==> config.mk <==
export PLATFORM = ihp-sg13g2
export DESIGN_NAME = parser_input_arbiter
export DESIGN_NICKNAME = d
export VERILOG_FILES = /design/src/rtl/parser_input_arbiter.sv
export SDC_FILE = /design/constraint.sdc
export NUM_CORES = 1
export LEC_CHECK = 0
export ABC_CLOCK_PERIOD_IN_PS = 2850
export BUFFER_PORTS_ARGS = -buffer_cell sg13g2_buf_1
export CELL_PAD_IN_SITES_DETAIL_PLACEMENT = 1
export CELL_PAD_IN_SITES_GLOBAL_PLACEMENT = 1
export CORE_MARGIN = 22
export CORE_UTILIZATION = 36
export DETAILED_ROUTE_END_ITERATION = 8
export GPL_ROUTABILITY_DRIVEN = 1
export GPL_TIMING_DRIVEN = 0
export PLACE_DENSITY = 0.95
export REMOVE_ABC_BUFFERS = 1
export SLEW_MARGIN = 20
export SYNTH_ARGS = -nofsm -noshare
export SYNTH_HDL_FRONTEND = slang
export SYNTH_SLANG_ARGS = --single-unit
==> constraint.sdc <==
create_clock -name clk -period 2.85 [get_ports clk]
set_input_delay 0.1425 -clock clk [delete_from_list [all_inputs] [get_ports clk]]
set_output_delay 0.1425 -clock clk [all_outputs]
set_load 0.02 [all_outputs]
==> src/rtl/parser_input_arbiter.sv <==
// Round-robin arbiter feeding one packet parser from NUM_REQ sources; one packet held at a time.
// Optional per-source grant counters are built when PARSER_ARB_STATS_EN is defined.
module parser_input_arbiter #(
   parameter int NUM_REQ = 4,
   parameter int ID_W    = 2
) (
   input  logic                    clk,
   input  logic                    rst_n,
`ifdef PARSER_ARB_STATS_EN
   input  logic                    stats_clr,
   output logic [NUM_REQ*16-1:0]   grant_cnt,
`endif
   input  logic [NUM_REQ-1:0]      req_valid,
   input  logic [NUM_REQ*32-1:0]   req_src_ip,
   input  logic [NUM_REQ*32-1:0]   req_dst_ip,
   input  logic [NUM_REQ*16-1:0]   req_src_port,
   input  logic [NUM_REQ*16-1:0]   req_dst_port,
   output logic [NUM_REQ-1:0]      req_ready,
   output logic                    pkt_valid,
   output logic [31:0]             src_ip_int,
   output logic [31:0]             dst_ip_int,
   output logic [15:0]             src_port,
   output logic [15:0]             dst_port,
   output logic [ID_W-1:0]         pkt_id,
   input  logic                    pkt_ready,
   output logic                    busy
);

   typedef enum logic {ARB_IDLE, ARB_HOLD} arb_state_e;

   arb_state_e state_q, state_d;
   logic [ID_W-1:0] last_grant;
   logic [ID_W-1:0] grant, hi_sel, lo_sel;
   logic            hi_found, lo_found;
   logic            accept;

   logic [NUM_REQ-1:0][31:0] src_ip_v, dst_ip_v;
   logic [NUM_REQ-1:0][15:0] src_port_v, dst_port_v;

   assign src_ip_v   = req_src_ip;
   assign dst_ip_v   = req_dst_ip;
   assign src_port_v = req_src_port;
   assign dst_port_v = req_dst_port;

   // Lowest valid index above last_grant wins; otherwise wrap to the lowest valid index overall.
   always_comb begin
      hi_found = 1'b0;
      lo_found = 1'b0;
      hi_sel   = '0;
      lo_sel   = '0;
      for (int i = NUM_REQ-1; i >= 0; i--) begin
         if (req_valid[i]) begin
            lo_found = 1'b1;
            lo_sel   = ID_W'(i);
            if (ID_W'(i) > last_grant) begin
               hi_found = 1'b1;
               hi_sel   = ID_W'(i);
            end
         end
      end
      grant = hi_found ? hi_sel : lo_sel;
   end

   assign accept = (state_q == ARB_IDLE) && lo_found;

   always_comb begin
      req_ready = '0;
      if (rst_n && accept)
         req_ready[grant] = 1'b1;
   end

   always_ff @(posedge clk or negedge rst_n) begin
      if (!rst_n) state_q <= ARB_IDLE;
      else        state_q <= state_d;
   end

   always_comb begin
      state_d = state_q;
      case (state_q)
         ARB_IDLE: if (lo_found)  state_d = ARB_HOLD;
         ARB_HOLD: if (pkt_ready) state_d = ARB_IDLE;
         default:                 state_d = ARB_IDLE;
      endcase
   end

   assign pkt_valid = (state_q == ARB_HOLD);
   assign busy      = (state_q == ARB_HOLD);

   always_ff @(posedge clk or negedge rst_n) begin
      if (!rst_n) begin
         src_ip_int <= '0;
         dst_ip_int <= '0;
         src_port   <= '0;
         dst_port   <= '0;
         pkt_id     <= '0;
         last_grant <= ID_W'(NUM_REQ-1);
      end else if (accept) begin
         src_ip_int <= src_ip_v[grant];
         dst_ip_int <= dst_ip_v[grant];
         src_port   <= src_port_v[grant];
         dst_port   <= dst_port_v[grant];
         pkt_id     <= grant;
      end else if ((state_q == ARB_HOLD) && pkt_ready) begin
         last_grant <= pkt_id;
      end
   end

`ifdef PARSER_ARB_STATS_EN
   logic [NUM_REQ-1:0][15:0] cnt;

   for (genvar g = 0; g < NUM_REQ; g++) begin : g_cnt
      // Clear has priority over a same-cycle accept; counters saturate.
      always_ff @(posedge clk or negedge rst_n) begin
         if (!rst_n)
            cnt[g] <= '0;
         else if (stats_clr)
            cnt[g] <= '0;
         else if (accept && (grant == ID_W'(g)) && (cnt[g] != 16'hFFFF))
            cnt[g] <= cnt[g] + 16'd1;
      end
   end

   assign grant_cnt = cnt;
`endif

endmodule

==> results of run 1 <==
## final cells by class
class / count / area [µm²]
clock buffers: 17 / 749.3
clock inverters: 11 / 59.88
fillers: 2821 / 18930
inverters: 156 / 856.4
multi-input cells: 529 / 5861
flip-flops and latches: 101 / 4948
repair buffers: 661 / 4797
## through the flow
step           power, mW  area (µm²)  std cells  TNS, ns
2_1_floorplan      3.674       11660        786   -77.26
3_3_place_gp       4.525       15250       1280  -338.59
3_5_place_dp       4.466       16460       1447        0
4_1_cts            5.822       17270       1475        0
5_1_grt            6.087       17270       1475        0
6_report           5.817       17270       1475        0
## synth_stat cells
master / count / area, µm²
a21o_1: 43 / 546.1
a21oi_1: 57 / 517.1
a21oi_2: 1 / 14.52
a221oi_1: 99 / 1437
a22oi_1: 97 / 1052
and2_1: 2 / 18.14
and3_1: 56 / 711.2
buf_1: 3 / 21.77
buf_16: 2 / 90.72
buf_2: 44 / 399.2
buf_4: 28 / 406.4
buf_8: 28 / 660.4
dfrbpq_1: 101 / 4948
inv_1: 154 / 838.3
inv_2: 1 / 7.258
inv_4: 1 / 10.89
nand2_1: 10 / 72.58
nand2b_1: 2 / 18.14
nand3_1: 44 / 399.2
nor2_1: 5 / 36.29
nor2b_1: 4 / 36.29
nor3_1: 2 / 18.14
nor3_2: 1 / 16.33
o21ai_1: 102 / 925.3
or2_1: 3 / 27.22
or2_2: 1 / 10.89
## routing by layer
layer,up-vias,global-route usage,share of wire
Metal1,4501,-,-
Metal2,4683,0.3661,0.53
Metal4,13,0.01009,0.075
Metal3,576,0.1915,0.40
Metal5,-,0,0.0019
## sequential cells by signal (all words and copies together) (netlist names)
register    flops
src_ip_int     32
dst_port       16
busy            1
dst_ip_int     32
src_port       16
pkt_id          2
last_grant      2
## cells by family (layout without fill, tap and decap cells)
logic type,after synthesis,count (layout),synth area share
and+or+nand+nor,130,130,0.1031
AOI/OAI and AO/OA,399,399,0.3393
buffers and inverters,261,845,0.1839
DFF,101,101,0.3737
## report_power, final
part           total [mW]  internal, mW  switching (mW)
sequential           2.55          2.41           0.139
combinational        1.92         0.632            1.29
clock                1.35         0.853           0.492
total                5.82          3.89            1.92
## worst reg2reg max path, stage delays in order, from the launching register on
cell	delay, ns
dfrbpq_1	0.18
buf_1	0.15
nand2_1	0.09
o21ai_1	0.06
a221oi_1	0.26
buf_1	0.23
buf_1	0.29
buf_1	0.26
buf_1	0.24
o21ai_1	0.08
a22oi_1	0.10
## path summary, 6_finish.rpt
check                                               start  slack [ns]                   endpoint
worst min-delay path                     req_dst_port[23]        0.08    dst_port[7]$_DFFE_PN0P_
worst min register to register  dst_ip_int[6]$_DFFE_PN0P_        0.30  dst_ip_int[6]$_DFFE_PN0P_
worst max register to register  last_grant[0]$_DFFE_PN1P_        0.79    src_port[3]$_DFFE_PN0P_
min in group asynchronous                           rst_n        0.42  src_ip_int[6]$_DFFE_PN0P_
max in group asynchronous                           rst_n        1.67    src_port[5]$_DFFE_PN0P_
worst max-delay path            last_grant[0]$_DFFE_PN1P_        0.75               req_ready[1]
==> results.md, run 1 <==
- Gr ovfl total: 0
- Vias in the first global route: 9,651
- Nets: 1,857
- Max_slew headroom: 0.8232
- Outcome: complete, but fails checks
- Largest net degree at the start of global routing: 17
- P_leak: 1092 nW
- First-pass DRT Iterations: 5
- Worst skew pair latency: 0.30 ns
- Post-Syn Instances: 891
- Setup Buffers After CTS: 0
- Iteration-0 DRC Markers: 931
- Max Cap Viol: 0
- DIE AREA: 0.05560 mm²
- Number of port buffers: 494
- Class of the worst hold path: primary input to flop
- Routed wl Metal3: 23.49 mm
- R2R depth: 10
- Worst Setup End Kind: output port
- Crit path top cell by count: buf_1
- Commonest non-fill, non-tap cell in the layout: buf_1
- Worst vdd ir: 0.005511 V
- Final period util: 0.7385
- Boundary pin count: 495
- CP max FO: 8
- Core Box Area: 0.03620 mm²
- Count of cell types in the netlist: 26
- Kind of critical path: flop to output port
- Worst hold slack: 0.07675 ns
- Hold Buf Count CTS: 0
- Row count: 50
- Required time worst endpoint: 2.71 ns
- Area growth from synthesis to layout: 30.42%
- Max-fanout violation count: 1
- Share of cells above drive strength 1: 0.01492
- Slew Limit Fails: 0
- Delay-heaviest family, CP: buffers and inverters
- Max clock buf depth: 2
- Post-Synthesis Cell Area: 0.01324 mm²
- Initial antenna violation count: 0
- Fin util: 0.4771
- Final setup fails: 0
- Antenna Cells: 0
- PD cells: 336.8 mW/mm²
- Via count: 9,773
- RSZ-0062 raised after global routing: no
- Die Wd: 235.8 µm
- # clock sinks: 101
- First-pass GRT wire length: 82.68 mm
- Post-Route WL: 59.01 mm
- Inserted Clock Buffers: 17
- WP buf/inv: 5
- Setup WS post-layout: 0.7453 ns
- Layout Skew: 0.004909 ns
- Routability cong.: 0.6286
- Place WS: 0.6846 ns
- All-Layer GR Usage: 0.1367
- Crit path depth: 9
- Root buffer cell: buf_8
- Slowest cell on the critical path: buf_1
- Well Taps: 0
- Worst setup SP type: flop
- Failing checks: fanout limit
- CTS tree: built
- Synth warnings: 1
- Crit path cell chain: buf_1 -> a21oi_2 -> o21ai_1 -> a21oi_1 -> buf_1 -> buf_1 -> buf_1 -> nor2b_1 -> buf_1
- Die H: 235.8 µm
- Drc violations: 0
- Routed vias/inst: 6.626
- Syn_area_per_cell: 14.86 µm²
- Yosys reg bits: 101
- Starting Density: 0.3659
- Min cycle time layout: 2.105 ns
- Metal2 wire length: 30.99 mm
- Fmax: 475.1 MHz
- Detailed placement HPWL: 50.23 mm
- Clock transition at path regs: 0.03 ns
- Sequential area share after synthesis: 0.3737
- Routed wl Metal4: 4.414 mm
- Routed len/inst: 40.00 µm
- H-Tree Depth: 4
- Actual slew at the worst max-slew pin: 0.4434 ns
- Commonest cells after routing, fill and taps aside: buf_1, inv_1, o21ai_1
- Fin. Hold Viols: 0
- CTS resizes: 0
- Worst Path Arrival: 1.96 ns
- Hold path depth: 3
- Critical Path Max Stage Delay: 0.23 ns
- Detail Route Antenna Nets: 0
(Power assumes the default switching activity.)
==> run 2, diff against run 1 <==
ABC_AREA = 1   (was not set)
ABC_CLOCK_PERIOD_IN_PS = 1700   (was 2850)
CORE_UTILIZATION = 31   (was 36)
PLACE_DENSITY = 0.86   (was 0.95)
clock period = 1.7 ns   (was 2.85 ns; I/O delays follow)
==> results.md, run 2 <==
- DIE AREA: 0.06768 mm²
- Class of the worst hold path: primary input to flop
- Max Cap Viol: 0
- Worst Setup End Kind: output port
- Post-Syn Instances: 1,125
- Crit path top cell by count: buf_8
- Drc violations: 0
- Via count: 10,744
- Gr ovfl total: 0
- Synth warnings: 1
- Slew Limit Fails: 0
- Biggest regs: dst_ip_int: 32 flops, src_ip_int: 32 flops
- Row count: 57
- Fin. Hold Viols: 0
- Actual slew at the worst max-slew pin: 0.2718 ns
- RSZ-0062 raised after global routing: yes
- Nets: 2,134
- PD cells: 819.8 mW/mm²
- Sequential area share after synthesis: 0.3416
- Final period util: 0.9492
- Min cycle time layout: 1.614 ns
- Initial antenna violation count: 0
- # clock sinks: 101
- Max-fanout violation count: 1
- Comb power frac: 0.549
- Required time worst endpoint: 1.62 ns
- Placed cell areas: 0.01817 mm²
- CP max FO: 8
- Commonest cells after routing, fill and taps aside: buf_1, nand3_1, nor2b_1
- Inserted Clock Buffers: 17
- Slowest cell on the critical path: dfrbpq_2
- Max clock buf depth: 2
- R2r setup slk: 0.10 ns
- Crit path cell chain: nor2_2 -> nor2b_2 -> nor2_2 -> nand2b_2 -> buf_8 -> nand2_2 -> buf_2 -> buf_8 -> buf_8 -> nand2_2 -> buf_8 -> nor3_2 -> buf_2
- CTS tree: built
- Routed len/inst: 36.53 µm
- Hold path startpoint: req_src_ip[44]
- Final setup fails: 0
- Fin Setup TNS: 0 ns
- Iteration-0 DRC Markers: 811
- Final instance area: 0.02023 mm²
- Outcome: complete, but fails checks
- Number of port buffers: 494
- Register area: 0.004952 mm²
- Boundary pin count: 495
- Worst hold slack: 0.06347 ns
- Finished Layout Cells: 1,752
- Worst setup SP type: flop
- Die H: 260.1 µm
- Detail Route Antenna Nets: 0
- Share of the synthesized area in the top cell type: 0.3416
- Sw Ratio: 0.3808
- Detailed placement HPWL: 54.17 mm
- Core Box Area: 0.04654 mm²
- Placed cells: 1,698
- Count of cell types in the netlist: 25
- Worst Setup SP: last_grant[1]$_DFFE_PN1P_
- Primary flip-flop cell chosen by synthesis mapping: dfrbpq_1
- Antenna Cells: 0
- Well Taps: 0
- Die Wd: 260.1 µm
- Largest area contributor in the netlist: dfrbpq_1
- R2R Path Start: last_grant[1]$_DFFE_PN1P_
- Worst Path Arrival: 1.53 ns
- P_int: 10.27 mW
- Kind of critical path: flop to output port
- Root buffer cell: buf_8
- Routed vias/inst: 6.132
- H-Tree Depth: 4
- Most frequent cell after synthesis: nand3_1
- Share of cells above drive strength 1: 0.09247
- Critical Path Max Stage Delay: 0.20 ns
- Syn_area_per_cell: 12.87 µm²
- Area growth from synthesis to layout: 39.66%
- Vias in the first global route: 10,868
- Commonest cells in the synthesized netlist: nand3_1, nor2b_1, nand4_1
- Routability cong.: 0.6311
- Total power: 16.58 mW
- P_leak: 1565 nW
- Commonest non-fill, non-tap cell in the layout: buf_1
- Top cells by area, synth: dfrbpq_1, nand3_1, nor2b_1
- Post-Synthesis Cell Area: 0.01448 mm²
- Layout Skew: 0.002026 ns
- Sw power: 6.315 mW
- All-Layer GR Usage: 0.1209
- First-pass DRT Iterations: 5
- Yosys reg bits: 101
- Worst skew pair latency: 0.29 ns
- Post-Route WL: 64.01 mm
- Sequential power share: 0.317
- Worst vdd ir: 0.01542 V
- Starting Density: 0.3112
- Max_slew headroom: 0.8916
- Multi-input gate area: 0.007980 mm²
- Fmax: 619.7 MHz
- Failing checks: fanout limit
- First-pass GRT wire length: 91.02 mm
- Fillers: 3,641
- Largest net degree at the start of global routing: 17
- Clock power share: 0.134
- Clock transition at path regs: 0.03 ns
run 2: cell types whose count changed in the layout (fill, tap and decap cells not counted), sizes merged, moves of 95 or more:
cell | before | now
nand4 | 0 | 135
nor2 | 5 | 102
a22oi | 97 | 0
inv | 167 | 59
nand2b | 2 | 97
a221oi | 99 | 0
nand3 | 44 | 252
nor2b | 4 | 212
run 2: repair_timing:
item,in CTS,in global routing
cloned,0,0
setup buffers,16,19
endpoints found under the hold margin,1,0
endpoints found under the setup margin,102,91
resized for setup,149,63
hold buffers,1,0
pin swaps,6,20
run 2: through the flow:
stage            util  setup slack [ns]
2_1_floorplan       -            -4.419
3_3_place_gp   0.3602            -8.434
3_5_place_dp   0.3904            -1.216
4_1_cts        0.4236         -0.007906
5_1_grt        0.4346          -0.06491
6_report       0.4346           0.08631
run 2: power groups by stage:
stage                     logic, mW  clock network (mW)  registers (mW)
after floorplan                4.11                   0            5.87
after global placement         7.30                   0            5.25
after detailed placement       7.98                   0            5.25
after CTS                      8.67                2.27            5.25
after global routing           9.89                2.36            5.35
final                          9.10                2.22            5.26
run 2: cell families after synthesis:
family	share of synthesized area
AO/OA/AOI/OAI	0.02694
AND/OR/NAND/NOR	0.5205
multiplexers	0.001253
buffers and inverters	0.1096
flip-flops	0.3416
run 2: worst paths after layout:
check                           cells after the start                          to
worst max-delay path                               13                req_ready[1]
worst min-delay path                                5  src_ip_int[12]$_DFFE_PN0P_
worst max register to register                     16  dst_ip_int[23]$_DFFE_PN0P_
worst min register to register                      1   last_grant[1]$_DFFE_PN1P_
max in group asynchronous                           6     dst_port[7]$_DFFE_PN0P_
min in group asynchronous                           2     src_port[9]$_DFFE_PN0P_
run 2: critical path: cells and delay by family, from the launching register on:
family                 cells  cell delay, ns
DFF                        1            0.20
buffers and inverters      6            0.58
and+or+nand+nor            7            0.45
run 2: layer usage:
| metal | vias to the layer above | routed length, µm | GRT usage |
|---|---|---|---|
| Metal1 | 5163 | - | - |
| Metal2 | 5135 | 32510 | 0.3015 |
| Metal3 | 440 | 27860 | 0.1866 |
| Metal4 | 6 | 3572 | 0.009012 |
| Metal5 | - | 70 | 0 |
run 2: layout make-up:
cell class,count,area share
clock buffers,17,0.03705
clock inverters,11,0.002960
inverters,48,0.01417
multi-input cells,861,0.3945
flip-flops and latches,101,0.2448
repair buffers,714,0.3065
